**config.mk**
```make
export PLATFORM = asap7
export DESIGN_NAME = softmax_stream_adapter
export DESIGN_NICKNAME = d
export VERILOG_FILES = /design/src/rtl/softmax_pkg.sv /design/src/rtl/softmax_stream_adapter.sv
export SDC_FILE = /design/constraint.sdc
export NUM_CORES = 1
export LEC_CHECK = 0
export ABC_AREA = 1
export BUFFER_PORTS_ARGS = -buffer_cell BUFx4_ASAP7_75t_R
export CORE_MARGIN = 1
export CORE_UTILIZATION = 59
export CORNER = BC
export CTS_BUF_LIST = BUFx2_ASAP7_75t_R BUFx4_ASAP7_75t_R BUFx8_ASAP7_75t_R
export DETAILED_ROUTE_END_ITERATION = 7
export GPL_ROUTABILITY_DRIVEN = 0
export PLACE_DENSITY = 0.89
export SETUP_SLACK_MARGIN = 30.0
export SLEW_MARGIN = 20
export SYNTH_ARGS = -nofsm -noshare
export SYNTH_HDL_FRONTEND = slang
export SYNTH_SLANG_ARGS = --single-unit
```
**constraint.sdc**
```tcl
# times in ps, capacitances in fF
create_clock -name clk -period 310 [get_ports clk]
set_clock_uncertainty 15 [all_clocks]
set_input_delay 31 -clock clk [delete_from_list [all_inputs] [get_ports clk]]
set_output_delay 31 -clock clk [all_outputs]
set_load 5 [all_outputs]
```
**src/rtl/softmax_pkg.sv**
```systemverilog
// Shared types and defaults for the softmax streaming adapter.
// Element widths follow the LUT softmax core fixed-point formats.
`timescale 1ns/1ps
package softmax_pkg;

    localparam int DEF_DATACOUNT = 10;
    localparam int DEF_IN_W      = 8;
    localparam int DEF_OUT_W     = 16;
    localparam int DEF_CORE_LAT  = 1;

    // Most negative input: exp() of it is ~0, so padded slots vanish.
    localparam logic [DEF_IN_W-1:0] DEF_PAD_VAL = 8'h80;

    typedef logic [DEF_IN_W-1:0]  in_elem_t;
    typedef logic [DEF_OUT_W-1:0] out_elem_t;

    typedef enum logic [1:0] {
        FILL,
        COMPUTE,
        DRAIN
    } state_t;

endpackage

```
**src/rtl/softmax_stream_adapter.sv**
```systemverilog
// Element-stream front/back end around the parallel softmax core.
// Collects a frame, waits for the core to settle, then drains results.
`timescale 1ns/1ps
module softmax_stream_adapter
    import softmax_pkg::*;
#(
    parameter int DATACOUNT = DEF_DATACOUNT,
    parameter int IN_W      = DEF_IN_W,
    parameter int OUT_W     = DEF_OUT_W,
    parameter int CORE_LAT  = DEF_CORE_LAT,
    parameter logic [IN_W-1:0] PAD_VAL = IN_W'(DEF_PAD_VAL)
) (
    input  logic                      clk,
    input  logic                      rst_n,
    input  logic                      in_valid,
    output logic                      in_ready,
    input  logic [IN_W-1:0]           in_data,
    input  logic                      in_last,
    output logic [DATACOUNT*IN_W-1:0] core_in,
    input  logic [DATACOUNT*OUT_W-1:0] core_out,
    output logic                      out_valid,
    input  logic                      out_ready,
    output logic [OUT_W-1:0]          out_data,
    output logic                      out_last,
    output logic                      busy,
    output logic                      frame_err
);

    localparam int IW = $clog2(DATACOUNT + 1);
    localparam int CW = (CORE_LAT < 2) ? 1 : $clog2(CORE_LAT + 1);
    localparam logic [IW-1:0] LAST_SLOT = IW'(DATACOUNT - 1);
    localparam logic [CW-1:0] LAT_INIT  = CW'(CORE_LAT);

    state_t            state;
    logic [IW-1:0]     idx;
    logic [IW-1:0]     n_elem;
    logic [IW-1:0]     oidx;
    logic [CW-1:0]     wcnt;
    logic [IN_W-1:0]   slot     [DATACOUNT];
    logic [OUT_W-1:0]  obuf     [DATACOUNT];
    logic [OUT_W-1:0]  core_res [DATACOUNT];

    logic              accept;
    logic              close_now;
    logic [IW-1:0]     last_oidx;
    logic [IW-1:0]     next_oidx;

    for (genvar g = 0; g < DATACOUNT; g++) begin : g_pack
        assign core_in[g*IN_W +: IN_W] = slot[g];
        assign core_res[g] = core_out[g*OUT_W +: OUT_W];
    end

    assign in_ready  = (state == FILL);
    assign busy      = (state != FILL);
    assign accept    = in_valid && in_ready;
    assign close_now = in_last || (idx == LAST_SLOT);
    assign last_oidx = n_elem - IW'(1);
    assign next_oidx = oidx + IW'(1);

    // Frame collection, settle countdown, result capture and drain.
    always_ff @(posedge clk or negedge rst_n) begin
        if (!rst_n) begin
            state     <= FILL;
            idx       <= '0;
            n_elem    <= '0;
            oidx      <= '0;
            wcnt      <= '0;
            out_valid <= 1'b0;
            out_data  <= '0;
            out_last  <= 1'b0;
            frame_err <= 1'b0;
            for (int j = 0; j < DATACOUNT; j++) begin
                slot[j] <= '0;
                obuf[j] <= '0;
            end
        end else begin
            frame_err <= 1'b0;
            unique case (state)
                FILL: begin
                    if (accept) begin
                        slot[idx] <= in_data;
                        if (close_now) begin
                            n_elem <= idx + IW'(1);
                            for (int j = 0; j < DATACOUNT; j++) begin
                                if (IW'(j) > idx) begin
                                    slot[j] <= PAD_VAL;
                                end
                            end
                            wcnt      <= LAT_INIT;
                            frame_err <= !in_last;
                            state     <= COMPUTE;
                        end else begin
                            idx <= idx + IW'(1);
                        end
                    end
                end
                COMPUTE: begin
                    wcnt <= wcnt - CW'(1);
                    if (wcnt == CW'(1)) begin
                        for (int j = 0; j < DATACOUNT; j++) begin
                            obuf[j] <= core_res[j];
                        end
                        oidx  <= '0;
                        state <= DRAIN;
                    end
                end
                DRAIN: begin
                    if (!out_valid) begin
                        out_valid <= 1'b1;
                        out_data  <= obuf[oidx];
                        out_last  <= (oidx == last_oidx);
                    end else if (out_ready) begin
                        if (out_last) begin
                            out_valid <= 1'b0;
                            out_last  <= 1'b0;
                            idx       <= '0;
                            state     <= FILL;
                        end else begin
                            oidx     <= next_oidx;
                            out_data <= obuf[next_oidx];
                            out_last <= (next_oidx == last_oidx);
                        end
                    end
                end
                default: state <= FILL;
            endcase
        end
    end

endmodule

```
**asap7_excerpts/config.mk**
```make
# From asap7/config.mk (excerpt)
# A value set with ?= is a default, which the design's own settings replace.
export DONT_USE_CELLS          = *x1p*_ASAP7* *xp*_ASAP7*
export DONT_USE_CELLS          += SDF* ICG*
export MIN_ROUTING_LAYER       ?= M2
export MIN_CLK_ROUTING_LAYER   ?= M4
export MAX_ROUTING_LAYER       ?= M7
```
**asap7_excerpts/tech.lef**
```lef
# From asap7/lef/asap7_tech_1x_201209.lef (excerpt)
LAYER M1
  TYPE ROUTING ;
  DIRECTION VERTICAL ;
  PITCH 0.036 ;
  WIDTH 0.018 ;
END M1
LAYER M2
  TYPE ROUTING ;
  DIRECTION HORIZONTAL ;
  WIDTH 0.018 ;
  PITCH 0.045 0.036 ;
END M2
LAYER M3
  TYPE ROUTING ;
  DIRECTION VERTICAL ;
  PITCH 0.036 ;
  WIDTH 0.018 ;
END M3
LAYER M4
  TYPE ROUTING ;
  DIRECTION HORIZONTAL ;
  PITCH 0.048 ;
  WIDTH 0.024 ;
END M4
LAYER M5
  TYPE ROUTING ;
  DIRECTION VERTICAL ;
  PITCH 0.048 ;
  WIDTH 0.024 ;
END M5
LAYER M6
  TYPE ROUTING ;
  DIRECTION HORIZONTAL ;
  PITCH 0.064 ;
  WIDTH 0.032 ;
END M6
LAYER M7
  TYPE ROUTING ;
  DIRECTION VERTICAL ;
  PITCH 0.064 ;
  WIDTH 0.032 ;
  TYPE ROUTING ;
  DIRECTION VERTICAL ;
END M7
# From asap7/lef/asap7sc7p5t_28_R_1x_220121a.lef (excerpt)
SITE asap7sc7p5t
  CLASS CORE ;
  SIZE 0.054 BY 0.270 ;
END asap7sc7p5t
```
**asap7_excerpts/setRC.tcl**
```tcl
# From asap7/setRC.tcl (excerpt)
# kohm/um and fF/um, for estimates until the routed wires are extracted.
set_layer_rc -layer M2 -resistance 4.62311E-02 -capacitance 1.84542E-01
set_layer_rc -layer M3 -resistance 3.63251E-02 -capacitance 1.53955E-01
set_layer_rc -layer M4 -resistance 2.03083E-02 -capacitance 1.89434E-01
set_layer_rc -layer M5 -resistance 1.93005E-02 -capacitance 1.71593E-01
set_layer_rc -layer M6 -resistance 1.18619E-02 -capacitance 1.76146E-01
set_layer_rc -layer M7 -resistance 1.25311E-02 -capacitance 1.47030E-01
set_wire_rc -signal -resistance 3.23151E-02 -capacitance 1.73323E-01
set_wire_rc -clock -resistance 5.13971E-02 -capacitance 1.44549E-01
```
**asap7_excerpts/cells.lib**
```liberty
/* An excerpt, not the whole library; the values are those that the flow read. Cells: for some kinds
   of gate, the type with the most instances after synthesis (run 1). Some cells of the worst setup
   path after layout (run 1) are included. Some of that path's arcs have their delay table, with
   only the index points near the path's slews and loads. Of an arc's conditions, only those that
   set its delay on the path are kept. Units and nominal conditions, the same in each file, are
   given once. Other cells, attributes and tables are omitted. */
/* asap7/lib/NLDM/asap7sc7p5t_AO_RVT_FF_nldm_211120.lib.gz */
library (asap7sc7p5t_AO_RVT_FF_nldm_211120) {
  delay_model : table_lookup;
  capacitive_load_unit (1,ff);
  leakage_power_unit : "1pW";
  time_unit : "1ps";
  voltage_unit : "1V";
  nom_temperature : 0;
  nom_voltage : 0.77;
  operating_conditions (PVT_0P77V_0C) {
    process : 1;
    temperature : 0;
    voltage : 0.77;
  }
  lu_table_template (delay_template_7x7_x1) {
    variable_1 : input_net_transition;
    variable_2 : total_output_net_capacitance;
  }
  cell (AO21x1_ASAP7_75t_R) {
    area : 0.08748;
    leakage_power () {
      value : 82.0151;
    }
    pin (Y) {
      direction : output;
      function : "(A1 * A2) + (B)";
      timing () {
        related_pin : "B";
        timing_sense : positive_unate;
        timing_type : combinational;
        when : "(!A1 * A2)";
        cell_rise (delay_template_7x7_x1) {
          index_1 ("10, 20");
          index_2 ("0.72, 1.44");
          values ( \
            "11.8318, 13.9384", \
            "13.9533, 16.1035" \
          );
        }
      }
    }
    pin (A1) {
      direction : input;
      capacitance : 0.620008;
      rise_capacitance : 0.620008;
      fall_capacitance : 0.611597;
    }
    pin (A2) {
      direction : input;
      capacitance : 0.634173;
      rise_capacitance : 0.634173;
      fall_capacitance : 0.634001;
    }
    pin (B) {
      direction : input;
      capacitance : 0.634463;
      rise_capacitance : 0.626818;
      fall_capacitance : 0.634463;
    }
  }
}
/* asap7/lib/NLDM/asap7sc7p5t_INVBUF_RVT_FF_nldm_220122.lib.gz */
library (asap7sc7p5t_INVBUF_RVT_FF_nldm_211120) {
  lu_table_template (delay_template_7x7_x1) {
    variable_1 : input_net_transition;
    variable_2 : total_output_net_capacitance;
  }
  cell (BUFx6f_ASAP7_75t_R) {
    area : 0.1458;
    pin (Y) {
      direction : output;
      function : "A";
      timing () {
        related_pin : "A";
        timing_sense : positive_unate;
        timing_type : combinational;
        cell_fall (delay_template_7x7_x1) {
          index_1 ("40, 80");
          index_2 ("11.52, 23.04, 46.08");
          values ( \
            "25.426, 30.38, 39.6808", \
            "31.9833, 37.1106, 46.4456" \
          );
        }
      }
    }
    pin (A) {
      direction : input;
      capacitance : 1.33316;
      rise_capacitance : 1.33316;
      fall_capacitance : 1.32962;
    }
  }
  cell (INVx1_ASAP7_75t_R) {
    area : 0.04374;
    leakage_power () {
      value : 32.6162;
    }
    pin (Y) {
      direction : output;
      function : "!A";
      timing () {
        related_pin : "A";
        timing_sense : negative_unate;
        timing_type : combinational;
        cell_fall (delay_template_7x7_x1) {
          index_1 ("40, 80");
          index_2 ("0.72, 1.44, 2.88");
          values ( \
            "9.35102, 13.0167, 18.6943", \
            "11.6061, 16.525, 24.021" \
          );
        }
      }
    }
    pin (A) {
      direction : input;
      capacitance : 0.683716;
      rise_capacitance : 0.683678;
      fall_capacitance : 0.683716;
    }
  }
}
/* asap7/lib/NLDM/asap7sc7p5t_OA_RVT_FF_nldm_211120.lib.gz */
library (asap7sc7p5t_OA_RVT_FF_nldm_211120) {
  cell (OAI21x1_ASAP7_75t_R) {
    area : 0.11664;
    leakage_power () {
      value : 91.5746;
    }
    pin (Y) {
      direction : output;
      function : "(!A1 * !A2) + (!B)";
    }
    pin (A1) {
      direction : input;
      capacitance : 1.23921;
      rise_capacitance : 1.23921;
      fall_capacitance : 1.22492;
    }
    pin (A2) {
      direction : input;
      capacitance : 1.07892;
      rise_capacitance : 1.07761;
      fall_capacitance : 1.07892;
    }
    pin (B) {
      direction : input;
      capacitance : 1.37889;
      rise_capacitance : 1.37827;
      fall_capacitance : 1.37889;
    }
  }
}
/* asap7/lib/NLDM/asap7sc7p5t_SIMPLE_RVT_FF_nldm_211120.lib.gz */
library (asap7sc7p5t_SIMPLE_RVT_FF_nldm_250407) {
  lu_table_template (delay_template_7x7) {
    variable_1 : input_net_transition;
    variable_2 : total_output_net_capacitance;
  }
  cell (NAND2x1_ASAP7_75t_R) {
    area : 0.08748;
    pin (Y) {
      direction : output;
      function : "(!A) + (!B)";
      timing () {
        related_pin : "B";
        timing_sense : negative_unate;
        timing_type : combinational;
        cell_rise (delay_template_7x7) {
          index_1 ("20, 40");
          index_2 ("2.88, 5.76, 11.52");
          values ( \
            "17.2648, 25.0184, 40.2995", \
            "22.7989, 31.8865, 47.2529" \
          );
        }
      }
    }
    pin (A) {
      direction : input;
      capacitance : 1.07898;
      rise_capacitance : 1.07898;
      fall_capacitance : 1.04531;
    }
    pin (B) {
      direction : input;
      capacitance : 1.08055;
      rise_capacitance : 1.07894;
      fall_capacitance : 1.08055;
    }
  }
  cell (NOR2x1_ASAP7_75t_R) {
    area : 0.08748;
    cell_leakage_power : 45.8729;
    leakage_power () {
      value : 45.8729;
    }
    pin (Y) {
      direction : output;
      function : "(!A * !B)";
      timing () {
        related_pin : "B";
        timing_sense : negative_unate;
        timing_type : combinational;
        cell_rise (delay_template_7x7) {
          index_1 ("20, 40");
          index_2 ("0.72, 1.44, 2.88");
          values ( \
            "9.11875, 11.9025, 16.3684", \
            "11.4874, 15.1058, 20.9371" \
          );
        }
      }
    }
    pin (A) {
      direction : input;
      capacitance : 1.08944;
      rise_capacitance : 1.05275;
      fall_capacitance : 1.08944;
    }
    pin (B) {
      direction : input;
      capacitance : 1.10419;
      rise_capacitance : 1.10419;
      fall_capacitance : 1.10223;
    }
  }
}
/* asap7/lib/NLDM/asap7sc7p5t_SEQ_RVT_FF_nldm_220123.lib */
library (asap7sc7p5t_SEQ_RVT_FF_nldm_220123) {
  lu_table_template (delay_template_7x7) {
    variable_1 : input_net_transition;
    variable_2 : total_output_net_capacitance;
  }
  cell (DFFASRHQNx1_ASAP7_75t_R) {
    area : 0.37908;
    leakage_power () {
      value : 190.671;
    }
    pin (QN) {
      direction : output;
      function : "IQN";
      timing () {
        related_pin : "CLK";
        timing_sense : non_unate;
        timing_type : rising_edge;
        cell_rise (delay_template_7x7) {
          index_1 ("5, 10, 20");
          index_2 ("2.88, 5.76, 11.52");
          values ( \
            "46.3054, 55.9834, 72.4464", \
            "47.8334, 57.5094, 74.0094", \
            "50.5411, 60.2201, 76.7139" \
          );
        }
      }
    }
    pin (CLK) {
      direction : input;
      capacitance : 0.503152;
      rise_capacitance : 0.503152;
      fall_capacitance : 0.502958;
    }
    pin (D) {
      direction : input;
      capacitance : 0.623429;
      rise_capacitance : 0.623429;
      fall_capacitance : 0.620511;
    }
    pin (RESETN) {
      direction : input;
      capacitance : 0.802909;
      rise_capacitance : 0.802909;
      fall_capacitance : 0.800303;
    }
    pin (SETN) {
      direction : input;
      capacitance : 1.16446;
      rise_capacitance : 1.16211;
      fall_capacitance : 1.16446;
    }
    ff (IQN,IQNN) {
      clear : "!SETN";
      clocked_on : "CLK";
      next_state : "!D";
      preset : "!RESETN";
    }
  }
}
```
* Cells and area after synthesis (run 1), for the excerpt's cell types
** Cells by type
- DFFASRHQNx1 :: count 274, total area 103.868 um2
- AO21x1 :: count 237, total area 20.733 um2
- NOR2x1 :: count 231, total area 20.208 um2
- INVx1 :: count 200, total area 8.748 um2
- OAI21x1 :: count 136, total area 15.863 um2
- NAND2x1 :: count 128, total area 11.197 um2
- BUFx6f :: count 3, total area 0.437 um2
- types not in the excerpt (29) :: count 423, total area 47.633 um2
- total :: count 1632, total area 228.687 um2

* Slew, load and delay along the final worst setup path (run 1)
Extracted parasitics: loads include the wires, and delays are computed at the effective capacitance, not at the whole load.
** Launch
- Kind :: reg-to-reg
- Launch clock arrival :: 78.4 ps
** Arc by arc
- DFFASRHQNx1 :: arc CLK->QN, edge in and out rise->rise, wire delay to the input 0.0 ps, input slew 12.5 ps, load capacitance 5.09 fF, cell delay 55.8 ps
- INVx1 :: arc A->Y, edge in and out rise->fall, wire delay to the input 0.3 ps, input slew 41.3 ps, load capacitance 2.52 fF, cell delay 17.3 ps
- NAND2x1 :: arc B->Y, edge in and out fall->rise, wire delay to the input 0.3 ps, input slew 22.3 ps, load capacitance 4.72 fF, cell delay 22.6 ps
- NOR2x2 :: arc B->Y, edge in and out rise->fall, wire delay to the input 0.8 ps, input slew 39.4 ps, load capacitance 18.59 fF, cell delay 34.8 ps
- BUFx6f :: arc A->Y, edge in and out fall->fall, wire delay to the input 7.2 ps, input slew 63.4 ps, load capacitance 20.34 fF, cell delay 30.0 ps
- BUFx3 :: arc A->Y, edge in and out fall->fall, wire delay to the input 6.7 ps, input slew 32.4 ps, load capacitance 12.57 fF, cell delay 29.0 ps
- NOR2x1 :: arc B->Y, edge in and out fall->rise, wire delay to the input 0.6 ps, input slew 26.1 ps, load capacitance 0.94 fF, cell delay 10.7 ps
- AO21x1 :: arc B->Y, edge in and out rise->rise, wire delay to the input 0.2 ps, input slew 13.7 ps, load capacitance 0.97 fF, cell delay 13.3 ps
- BUFx2 :: arc A->Y, edge in and out rise->rise, wire delay to the input 0.1 ps, input slew 9.6 ps, load capacitance 1.04 fF, cell delay 13.6 ps
** End of the path
- Arrival time :: 321.9 ps
- Data required time :: 359.3 ps
- Path slack :: 37.5 ps

==> results.sh, run 1 <==
export IMPL_dr_wl_m4_um=1410
export IMPL_cpMaxStageDelayCell="DFFASRHQNx1_ASAP7_75t_R"
export IMPL_max_cap_violations=0
export IMPL_final_antenna_net_count=0
export IMPL_grt_start_max_net_pins=56
export IMPL_cellInternalPower_mw=4.90
export IMPL_sw_share_pct=44.4
export IMPL_initial_core_util_pct=59.8
export IMPL_synth_area_um2=229
export IMPL_areaGrowthSynthToFinish_pct=44.2
export IMPL_dp_hpwl_um=4390
export IMPL_synthDominantCellAreaShare_pct=45.4
export IMPL_setup_repair_after_global_routing_missed_its_margin="no"
export IMPL_finalNetCount=3060
export IMPL_ir_worst_vdd_v=0.00940
export IMPL_hold_viol=0
export IMPL_outcome="finished clean"
export IMPL_timing_final_crit_share_pct=87.9
export IMPL_critPathBufInv=4
export IMPL_setup_viol_count_final=0
export IMPL_routed_wirelength_um=8300
export IMPL_num_io_pins=274
export IMPL_synth_seq_cells=274
export IMPL_floorplan_die_area_um2=470
export IMPL_setup_worst_path_start_class="flip-flop"
export IMPL_ys_warns=1
export IMPL_global_route_wire_length_before_repair_um=10300
export IMPL_slew_violations=0
export IMPL_layout_drive_gt1_share_pct=43.0
export IMPL_design_core_area_um2=382
export IMPL_critical_path_arrival_ps=322
export IMPL_final_core_utilization_pct=86.3
export IMPL_grt_overflow=0
export IMPL_timing_final_crit_period_ps=273
export IMPL_vias_after_detailed_routing=22985
export IMPL_portBuffers=273
export IMPL_detail_route_vias_per_cell=7.55
export IMPL_post_synth_inst_count=1632
export IMPL_critical_path_top_delay_family="buffers and inverters"
export IMPL_yosys_top_cells_area="DFFASRHQNx1_ASAP7_75t_R 45%, AO21x1_ASAP7_75t_R 9.1%, NOR2x1_ASAP7_75t_R 8.8%"
export IMPL_critical_path_required_ps=359
export IMPL_max_freq_mhz=3670
export IMPL_grt_pass1_vias=18503
export IMPL_antenna_diode_count=0
export IMPL_first_iteration_detailed_routing_drc_count=662
export IMPL_clkLatencyLatePin_ps=80
export IMPL_fill_cells=1240
export IMPL_setup_worst_path_class="flip-flop to flip-flop"
export IMPL_hold_slack_ps=1.38
export IMPL_endpoint_kind="flip-flop"
export IMPL_std_cell_rows=72
export IMPL_yosysUniqueCellTypes=36
export IMPL_drc=0
export IMPL_cts_buffer_depth=3
export IMPL_fin_ws_ps=37.5
export IMPL_drt_first_pass_iters=4
export IMPL_worst_hold_path_type="input port to flip-flop"
export IMPL_comb_power_share_pct=57.5
export IMPL_floorplan_die_height_um=21.7
export IMPL_die_w_um=21.7
export IMPL_tritoncts="done"
export IMPL_sequential_cell_area_um2=104
export IMPL_numClockSinks=274
export IMPL_slew_headroom_pct=57.8
export IMPL_number_of_buffers_created_by_cts=30
export IMPL_power_leakage_nw=167
export IMPL_totalNegativeSetupSlack_ps=0
export IMPL_max_slew_worst_pin_slew_ps=135
export IMPL_power_sequential_fraction_pct=31.0
export IMPL_clock_tree_htree_level_count=1
export IMPL_dpl_worst_slack_ps=49.4
export IMPL_slowest_stage_delay_cp_ps=56
export IMPL_yosysTopAreaCell="DFFASRHQNx1_ASAP7_75t_R"
export IMPL_routedWlPerCell_um=2.73
export IMPL_power_clock_fraction_pct=11.5
export IMPL_grtUsageTotal_pct=17.1
export IMPL_synth_seq_area_share_pct=45.4
export IMPL_clock_root_buffer="BUFx4_ASAP7_75t_R"
export IMPL_drt_m2_wl_um=1990
export IMPL_synth_avg_cell_area_um2=0.140
export IMPL_m3WireLength_um=4140
export IMPL_critical_path_maximum_fanout=16
export IMPL_switching_power_mw=3.92
export IMPL_clkSlewWorstSetupHoldPaths_ps=14
export IMPL_cellPowerDensity_nw_per_um2=26700
export IMPL_multi_input_area_um2=107
export IMPL_crit_chain="INVx1 > NAND2x1 > NOR2x2 > BUFx6f > BUFx3 > NOR2x1 > AO21x1 > BUFx2"
## layer usage
layer	part of all wire (%)	track usage, %
M3	50	36.3
M5	8.9	5.01
M2	24	37.4
M4	17	4.80
M7	0.29	0
M6	0.012	0
## cell families (layout without fill, tap and decap cells)
group | after synthesis | after routing | synth area share (%)
flip-flops | 274 | 274 | 45.4
AO/OA/AOI/OAI | 616 | 616 | 29.7
XOR/XNOR | 12 | 12 | 0.842
AND/OR/NAND/NOR | 417 | 417 | 16.4
buffers and inverters | 312 | 1307 | 7.69
other | 1 | 274 | 0.0191
## power groups by stage
stage	clock network [mW]	registers (mW)	logic, mW
6_report	1.01	2.73	5.07
5_1_grt	1.04	2.74	5.16
4_1_cts	0.976	2.67	4.68
3_5_place_dp	0	2.69	4.15
3_3_place_gp	0	2.68	4.09
2_1_floorplan	0	2.55	3.45
## Yosys cell counts (all sizes together)
cell type	number
OR5	1
AOI21	49
DFFASRHQN	274
NAND3	8
AOI211	16
OAI21	136
AND2	21
OA22	14
NAND2	129
XNOR2	2
OA211	22
OR2	3
NOR3	1
AO221	2
BUF	106
INV	206
OAI22	70
XOR2	10
AO21	237
AOI22	6
TIEHI	1
AND5	1
AOI221	2
OA21	61
AO32	1
AND3	19
NOR2	234
## flip-flops by register name, indices dropped and copies added, names as in the netlist
name and flops:
frame_err 1, out_valid 1, out_data 16, state 2
wcnt 1, n_elem 4, idx 4, core_in 80
out_last 1, oidx 4, obuf 160
## layout make-up
type / instances / area share [%]
sequential: 274 / 31.5
tie: 274 / 3.63
tap: 144 / 1.27
clock inverter: 3 / 0.0619
timing repair buffer: 1056 / 26.3
multi-input combinational: 1045 / 32.6
clock buffer: 42 / 1.95
inverter: 206 / 2.77
## worst reg2reg max path, stage delays in order (launching register included)
cell	delay, ps
DFFASRHQNx1_ASAP7_75t_R	56
INVx1_ASAP7_75t_R	18
NAND2x1_ASAP7_75t_R	23
NOR2x2_ASAP7_75t_R	36
BUFx6f_ASAP7_75t_R	37
BUFx3_ASAP7_75t_R	36
NOR2x1_ASAP7_75t_R	11
AO21x1_ASAP7_75t_R	13
BUFx2_ASAP7_75t_R	14
## metrics by stage
step	cells	power (mW)	area, µm²
2_1_floorplan	1905	6.00	241
3_3_place_gp	2262	6.77	269
3_5_place_dp	2262	6.84	269
4_1_cts	2770	8.33	310
5_1_grt	3044	8.94	330
6_report	3044	8.81	330
## cells in the final DEF (no fill, tap or decap), types with 8 or more instances in the layout
cell type,n
BUFx8_ASAP7_75t_R,32
OAI21x1_ASAP7_75t_R,136
XOR2x2_ASAP7_75t_R,10
BUFx2_ASAP7_75t_R,743
BUFx3_ASAP7_75t_R,31
NOR2x1_ASAP7_75t_R,230
NAND3x1_ASAP7_75t_R,8
INVx1_ASAP7_75t_R,200
AOI21x1_ASAP7_75t_R,49
AND2x2_ASAP7_75t_R,21
AOI211x1_ASAP7_75t_R,16
AO21x1_ASAP7_75t_R,237
OA211x2_ASAP7_75t_R,22
AND3x1_ASAP7_75t_R,19
BUFx6f_ASAP7_75t_R,16
TIEHIx1_ASAP7_75t_R,274
NAND2x1_ASAP7_75t_R,125
OA21x2_ASAP7_75t_R,61
DFFASRHQNx1_ASAP7_75t_R,274
OAI22x1_ASAP7_75t_R,70
OA22x2_ASAP7_75t_R,14
BUFx4_ASAP7_75t_R,275
## worst paths after layout
kind | from | end | slack, ps | depth (start not counted)
worst min-delay path | core_out[153] | obuf[9]$_DFFE_PN0P_ | 1 | 6
max in group asynchronous | rst_n | obuf[134]$_DFFE_PN0P_ | 168 | 7
worst max register to register | state[0]$_DFFE_PN0P_ | obuf[14]$_DFFE_PN0P_ | 37 | 8
worst max-delay path | state[0]$_DFFE_PN0P_ | obuf[14]$_DFFE_PN0P_ | 37 | 8
worst min register to register | core_in[77]$_DFFE_PN0P_ | core_in[77]$_DFFE_PN0P_ | 29 | 1
min in group asynchronous | rst_n | obuf[82]$_DFFE_PN0P_ | 6 | 6
## what timing repair did
item                                   4_1_cts  5_1_grt
endpoints found under the hold margin      531      254
setup buffers                                1        0
setup endpoints to repair                    1        1
gates cloned                                 0        1
hold buffers                               462      273
resized for setup                            1        2
No activity file was read; power rests on OpenSTA's default activity.
==> run 2: changes to the inputs <==
--- a/config.mk
+++ b/config.mk
@@ -7,7 +7,7 @@
 export LEC_CHECK = 0
 export ABC_AREA = 1
 export BUFFER_PORTS_ARGS = -buffer_cell BUFx4_ASAP7_75t_R
-export CORE_MARGIN = 1
+export CORE_MARGIN = 2
 export CORE_UTILIZATION = 59
 export CORNER = BC
 export CTS_BUF_LIST = BUFx2_ASAP7_75t_R BUFx4_ASAP7_75t_R BUFx8_ASAP7_75t_R
==> run 2 against run 1 <==
Sequential share of layout area is 0.51 points lower; sequential cell count did not move; largest power group unchanged; first-iteration DRC count shrank 0.45%; cell count rose by 2.1%; core utilization grew 1.6 points; sequential power barely moved; largest cell class unchanged; non-clock buffer count rose by 61; global-route usage is 2.5 points lower.
==> results.sh, run 2 (synthesized netlist as in run 1, its figures left out) <==
export IMPL_num_io_pins=274
export IMPL_critical_path_arrival_ps=338
export IMPL_floorplan_die_height_um=23.7
export IMPL_first_iteration_detailed_routing_drc_count=659
export IMPL_max_slew_worst_pin_slew_ps=123
export IMPL_setup_repair_after_global_routing_missed_its_margin="no"
export IMPL_clkLatencyLatePin_ps=81
export IMPL_grt_use_m3_pct=31.0
export IMPL_std_cell_rows=72
export IMPL_finalNetCount=3122
export IMPL_design_core_area_um2=381
export IMPL_slew_violations=0
export IMPL_hold_viol=0
export IMPL_m2_usage_pct=31.1
export IMPL_multi_input_area_um2=107
export IMPL_clkSlewWorstSetupHoldPaths_ps=15
export IMPL_grt_util_m4_pct=4.70
export IMPL_outcome="finished clean"
export IMPL_fill_cells=1212
export IMPL_grtUsageTotal_pct=14.6
export IMPL_detail_route_vias_per_cell=7.49
export IMPL_max_cap_violations=0
export IMPL_totalNegativeSetupSlack_ps=0
export IMPL_global_route_wire_length_before_repair_um=10500
export IMPL_floorplan_die_area_um2=561
export IMPL_worst_hold_path_type="input port to flip-flop"
export IMPL_antenna_diode_count=0
export IMPL_routed_wirelength_um=8690
export IMPL_timing_final_crit_period_ps=289
export IMPL_portBuffers=273
export IMPL_critical_path_required_ps=359
export IMPL_drc=0
export IMPL_vias_after_detailed_routing=23294
export IMPL_tritoncts="done"
export IMPL_final_core_utilization_pct=88.0
export IMPL_highest_count_cells_in_the_layout_ignoring_fill_and_taps="808 x BUFx2_ASAP7_75t_R, 275 x BUFx4_ASAP7_75t_R, 274 x DFFASRHQNx1_ASAP7_75t_R, 274 x TIEHIx1_ASAP7_75t_R, 237 x AO21x1_ASAP7_75t_R"
export IMPL_ir_worst_vdd_v=0.00933
export IMPL_drt_first_pass_iters=4
export IMPL_mostFrequentLayoutCell="BUFx2_ASAP7_75t_R"
export IMPL_sequential_cell_area_um2=104
export IMPL_top_usage_layer="M2"
export IMPL_setup_worst_path_class="flip-flop to flip-flop"
export IMPL_flip_flop_count_of_the_largest_register_all_copies_and_words_added=160
export IMPL_final_antenna_net_count=0
export IMPL_endpoint_kind="flip-flop"
export IMPL_timing_final_crit_share_pct=93.3
export IMPL_layout_drive_gt1_share_pct=44.3
export IMPL_setup_worst_path_start_class="flip-flop"
export IMPL_setup_viol_count_final=0
export IMPL_die_w_um=23.7
export IMPL_critical_path_maximum_fanout=52
export IMPL_number_of_buffers_created_by_cts=31
export IMPL_slew_headroom_pct=61.4
export IMPL_cellPowerDensity_nw_per_um2=26500
export IMPL_numClockSinks=274
export IMPL_clock_root_buffer="BUFx4_ASAP7_75t_R"
export IMPL_grt_overflow=0
export IMPL_power_leakage_nw=170
export IMPL_finalPower_mw=8.88
export IMPL_largest_register="obuf"
export IMPL_areaGrowthSynthToFinish_pct=46.6
export IMPL_max_freq_mhz=3460
export IMPL_stdcell_count=3109
export IMPL_cts_buffer_depth=3
export IMPL_initial_core_util_pct=60.0
export IMPL_dpl_cell_count=2255
export IMPL_clock_tree_htree_level_count=1
export IMPL_routedWlPerCell_um=2.80
export IMPL_grt_pass1_vias=18305
export IMPL_dp_hpwl_um=4700
export IMPL_grt_start_max_net_pins=74
[run 2: cell types whose count changed in the layout (fill, tap and decap cells not counted)]
cell                 previous run  this run
BUFx16f_ASAP7_75t_R             0         1
INVx4_ASAP7_75t_R               1         0
BUFx12f_ASAP7_75t_R             0         1
BUFx3_ASAP7_75t_R              31        26
BUFx6f_ASAP7_75t_R             16        14
BUFx8_ASAP7_75t_R              32        36
INVx5_ASAP7_75t_R               0         1
INVx3_ASAP7_75t_R               2         3
BUFx2_ASAP7_75t_R             743       808
[run 2: critical path: stages, from the launching register on]
cell	delay, ps
DFFASRHQNx1_ASAP7_75t_R	55
BUFx6f_ASAP7_75t_R	37
NAND2x2_ASAP7_75t_R	13
BUFx6f_ASAP7_75t_R	22
OAI22x1_ASAP7_75t_R	30
OAI21x1_ASAP7_75t_R	15
AOI21x1_ASAP7_75t_R	16
NOR2x1_ASAP7_75t_R	15
OAI21x1_ASAP7_75t_R	11
[run 2: per-stage QoR]
stage | hold WS, ps | instance area [µm²] | setup slack [ps]
6_report | 1.04 | 335 | 20.9
5_1_grt | -0.477 | 335 | 30.1
4_1_cts | -45.9 | 310 | 34.0
3_5_place_dp | 28.2 | 269 | 51.4
3_3_place_gp | 28.2 | 269 | 58.0
2_1_floorplan | -0.903 | 241 | 82.9
[run 2: final cells by class]
type / instances / area share [%]
tap: 144 / 1.25
timing repair buffer: 1117 / 27.2
clock inverter: 4 / 0.0870
sequential: 274 / 31.0
multi-input combinational: 1045 / 32.0
tie: 274 / 3.58
inverter: 206 / 2.72
clock buffer: 45 / 2.10
[run 2: repair_timing]
| item | CTS | global route |
|---|---|---|
| hold buffers | 464 | 338 |
| resized for setup | 1 | 2 |
| hold endpoints to repair | 352 | 255 |
| endpoints found under the setup margin | 1 | 1 |
| pin swaps | 0 | 0 |
| setup buffers | 1 | 0 |
[run 2: final timing paths]
| check | end | slack (ps) | depth (start not counted) | startpoint |
|---|---|---|---|---|
| max | out_data[0]$_DFFE_PN0P_ | 21 | 8 | oidx[0]$_DFFE_PN0P_ |
| min | obuf[142]$_DFFE_PN0P_ | 1 | 6 | core_out[30] |
| max reg2reg | out_data[0]$_DFFE_PN0P_ | 21 | 8 | oidx[0]$_DFFE_PN0P_ |
| min reg2reg | oidx[3]$_DFFE_PN0P_ | 29 | 1 | oidx[3]$_DFFE_PN0P_ |
| max in group asynchronous | obuf[116]$_DFFE_PN0P_ | 173 | 8 | rst_n |
| min in group asynchronous | obuf[1]$_DFFE_PN0P_ | 8 | 6 | rst_n |
[run 2: where the power goes]
group	switching [mW]	internal (mW)	total, mW
combinational	2.73	2.35	5.08
clock	0.503	0.580	1.08
sequential	0.693	2.03	2.72
[run 2: metal layers]
layer	share of wire (%)	routed length, µm	up-vias
M7	0.35	30	-
M6	0.18	16	10
M5	8.2	714	16
M4	17	1460	561
M3	50	4350	3066
M2	24	2120	11896
M1	-	-	7745
==> run 3: changes to the inputs <==
--- a/config.mk
+++ b/config.mk
@@ -11,9 +11,10 @@
 export CORE_UTILIZATION = 59
 export CORNER = BC
 export CTS_BUF_LIST = BUFx2_ASAP7_75t_R BUFx4_ASAP7_75t_R BUFx8_ASAP7_75t_R
+export CTS_CLUSTER_SIZE = 20
 export DETAILED_ROUTE_END_ITERATION = 7
 export GPL_ROUTABILITY_DRIVEN = 0
-export PLACE_DENSITY = 0.89
+export PLACE_DENSITY = 0.84
 export SETUP_SLACK_MARGIN = 30.0
 export SLEW_MARGIN = 20
 export SYNTH_ARGS = -nofsm -noshare
==> run 3 against run 2 <==
Die area unchanged; core utilization decreased by 0.72 points; via count is 3.6% lower; largest cell class unchanged.
==> results.sh, run 3 (synthesized netlist as in run 1, its figures left out) <==
export IMPL_outcome="finished clean"
export IMPL_setup_worst_path_start_class="flip-flop"
export IMPL_dpl_worst_slack_ps=40.2
export IMPL_m3WireLength_um=4200
export IMPL_cts_buffer_depth=3
export IMPL_floorplan_die_area_um2=561
export IMPL_antenna_diode_count=0
export IMPL_post_cts_resize_count=0
export IMPL_first_iteration_detailed_routing_drc_count=668
export IMPL_die_w_um=23.7
export IMPL_startpoint_of_the_lowest_slack_register_to_register_path="state[0]$_DFFE_PN0P_"
export IMPL_global_route_wire_length_before_repair_um=10600
export IMPL_clock_tree_htree_level_count=1
export IMPL_number_of_buffers_created_by_cts=31
export IMPL_dr_wl_m4_um=1260
export IMPL_max_cap_violations=0
export IMPL_dp_hpwl_um=4730
export IMPL_sw_share_pct=43.9
export IMPL_timing_hold_worst_endpoint="obuf[123]$_DFFE_PN0P_"
export IMPL_stdcell_count=3076
export IMPL_endpoint_kind="flip-flop"
export IMPL_max_freq_mhz=3560
export IMPL_fin_ws_ps=28.7
export IMPL_power_sequential_fraction_pct=30.8
export IMPL_std_cell_rows=72
export IMPL_clock_root_buffer="BUFx4_ASAP7_75t_R"
export IMPL_initial_core_util_pct=60.0
export IMPL_layout_drive_gt1_share_pct=43.6
export IMPL_power_leakage_nw=169
export IMPL_detail_route_vias_per_cell=7.30
export IMPL_tritoncts="done"
export IMPL_totalNegativeSetupSlack_ps=0
export IMPL_floorplan_die_height_um=23.7
export IMPL_setup_repair_after_global_routing_missed_its_margin="no"
export IMPL_largest_register="obuf"
export IMPL_mostFrequentLayoutCell="BUFx2_ASAP7_75t_R"
export IMPL_critical_path_maximum_fanout=73
export IMPL_slew_headroom_pct=54.7
export IMPL_min_delay_start="core_out[43]"
export IMPL_timing_final_crit_share_pct=90.7
export IMPL_rr_worst_depth=7
export IMPL_r2r_end="obuf[72]$_DFFE_PN0P_"
export IMPL_finalNetCount=3085
export IMPL_critical_path_arrival_ps=332
export IMPL_routedWlPerCell_um=2.66
export IMPL_routed_wirelength_um=8180
export IMPL_cellPowerDensity_nw_per_um2=26500
export IMPL_fill_cells=1358
export IMPL_worst_hold_path_type="input port to flip-flop"
export IMPL_setup_viol_count_final=0
export IMPL_final_antenna_net_count=0
export IMPL_grt_start_max_net_pins=74
export IMPL_worst_r2r_setup_slack_ps=29
export IMPL_areaGrowthSynthToFinish_pct=45.4
export IMPL_portBuffers=273
export IMPL_clkLatencyLatePin_ps=81
export IMPL_grt_pass1_vias=18293
export IMPL_num_io_pins=274
export IMPL_hold_viol=0
export IMPL_switching_power_mw=3.87
export IMPL_drc=0
export IMPL_setup_worst_path_class="flip-flop to flip-flop"
export IMPL_flip_flop_count_of_the_largest_register_all_copies_and_words_added=160
export IMPL_max_slew_worst_pin_slew_ps=145
export IMPL_min_path_cells=6
export IMPL_drt_m2_wl_um=2120
export IMPL_cellInternalPower_mw=4.95
export IMPL_ir_worst_vdd_v=0.00809
export IMPL_drt_first_pass_iters=4
export IMPL_highest_count_cells_in_the_layout_ignoring_fill_and_taps="764 x BUFx2_ASAP7_75t_R, 275 x BUFx4_ASAP7_75t_R, 274 x DFFASRHQNx1_ASAP7_75t_R, 274 x TIEHIx1_ASAP7_75t_R, 237 x AO21x1_ASAP7_75t_R"
export IMPL_comb_power_share_pct=57.2
export IMPL_slew_violations=0
export IMPL_dpl_cell_count=2260
export IMPL_timing_final_crit_period_ps=281
export IMPL_design_core_area_um2=381
export IMPL_power_clock_fraction_pct=12.0
export IMPL_numClockSinks=274
export IMPL_grt_overflow=0
export IMPL_critical_path_required_ps=361
export IMPL_clkSlewWorstSetupHoldPaths_ps=16
export IMPL_vias_after_detailed_routing=22459
export IMPL_grtUsageTotal_pct=14.7
run 3: changes by cell type in the layout (fill, tap and decap cells not counted):
cell,delta
BUFx6f_ASAP7_75t_R,-2
INVx2_ASAP7_75t_R,+2
BUFx12f_ASAP7_75t_R,-1
NOR2x1_ASAP7_75t_R,+1
BUFx24_ASAP7_75t_R,+1
BUFx16f_ASAP7_75t_R,-1
BUFx2_ASAP7_75t_R,-44
BUFx8_ASAP7_75t_R,-3
BUFx3_ASAP7_75t_R,+15
INVx5_ASAP7_75t_R,-1
run 3: worst max path at each step:
stage / start / endpoint / slack, ps / cells past startpoint
5_1_grt: state[0]$_DFFE_PN0P_ / obuf[72]$_DFFE_PN0P_ / 12 / 7
4_1_cts: oidx[1]$_DFFE_PN0P_ / out_data[13]$_DFFE_PN0P_ / 34 / 7
6_report: state[0]$_DFFE_PN0P_ / obuf[72]$_DFFE_PN0P_ / 29 / 7
3_3_place_gp: oidx[1]$_DFFE_PN0P_ / out_data[13]$_DFFE_PN0P_ / 47 / 7
3_5_place_dp: oidx[1]$_DFFE_PN0P_ / out_data[13]$_DFFE_PN0P_ / 40 / 7
2_1_floorplan: state[0]$_DFFE_PN0P_ / out_data[10]$_DFFE_PN0P_ / 83 / 7
run 3: worst max-delay path, cell delays in order, from the launching register on:
cell	delay [ps]
DFFASRHQNx1_ASAP7_75t_R	56
INVx1_ASAP7_75t_R	16
NAND2x1_ASAP7_75t_R	25
NOR2x2_ASAP7_75t_R	35
BUFx24_ASAP7_75t_R	38
NOR2x1_ASAP7_75t_R	18
AO21x1_ASAP7_75t_R	16
BUFx2_ASAP7_75t_R	15
run 3: what timing repair did:
item                                    in CTS  in global routing
gates cloned                                 0                  1
pin swaps                                    0                  1
endpoints found under the setup margin       1                 62
hold buffers                               465                287
hold endpoints to repair                   469                254
setup buffers                                1                  9
run 3: area by class of cell:
type,count,area (µm²),share of cell area [%]
Clock inverter,5,0.306,0.0921
Clock buffer,48,6.95,2.09
Tap cell,144,4.20,1.26
Tie cell,274,12.0,3.61
Timing Repair Buffer,1079,88.5,26.6
Multi-Input combinational cell,1046,108,32.3
Sequential cell,274,104,31.2
Inverter,206,9.13,2.75
run 3: power groups by stage:
| stage | registers, mW | clock network [mW] | logic [mW] |
|---|---|---|---|
| 5_1_grt | 2.73 | 1.09 | 5.17 |
| 6_report | 2.72 | 1.06 | 5.04 |
| 4_1_cts | 2.68 | 1.03 | 4.71 |
| 3_5_place_dp | 2.71 | 0 | 4.17 |
| 2_1_floorplan | 2.55 | 0 | 3.45 |
| 3_3_place_gp | 2.70 | 0 | 4.13 |
run 3: through the flow:
step / hold WS, ps / power [mW] / cell area [µm²] / utilization [%]
floorplan: -0.903 / 6.00 / 241 / -
global placement: 27.6 / 6.83 / 269 / 70.7
detailed placement: 26.3 / 6.88 / 269 / 70.7
CTS: -46.2 / 8.41 / 311 / 81.5
global route: -0.638 / 8.98 / 332 / 87.2
finish: 1.67 / 8.82 / 332 / 87.2
run 3: metal layers:
layer | part of all wire [%] | track usage (%)
M7 | 0.29 | 0
M3 | 51 | 31.4
M5 | 7.0 | 4.87
M4 | 15 | 3.77
M2 | 26 | 31.5
M6 | 0.086 | 0
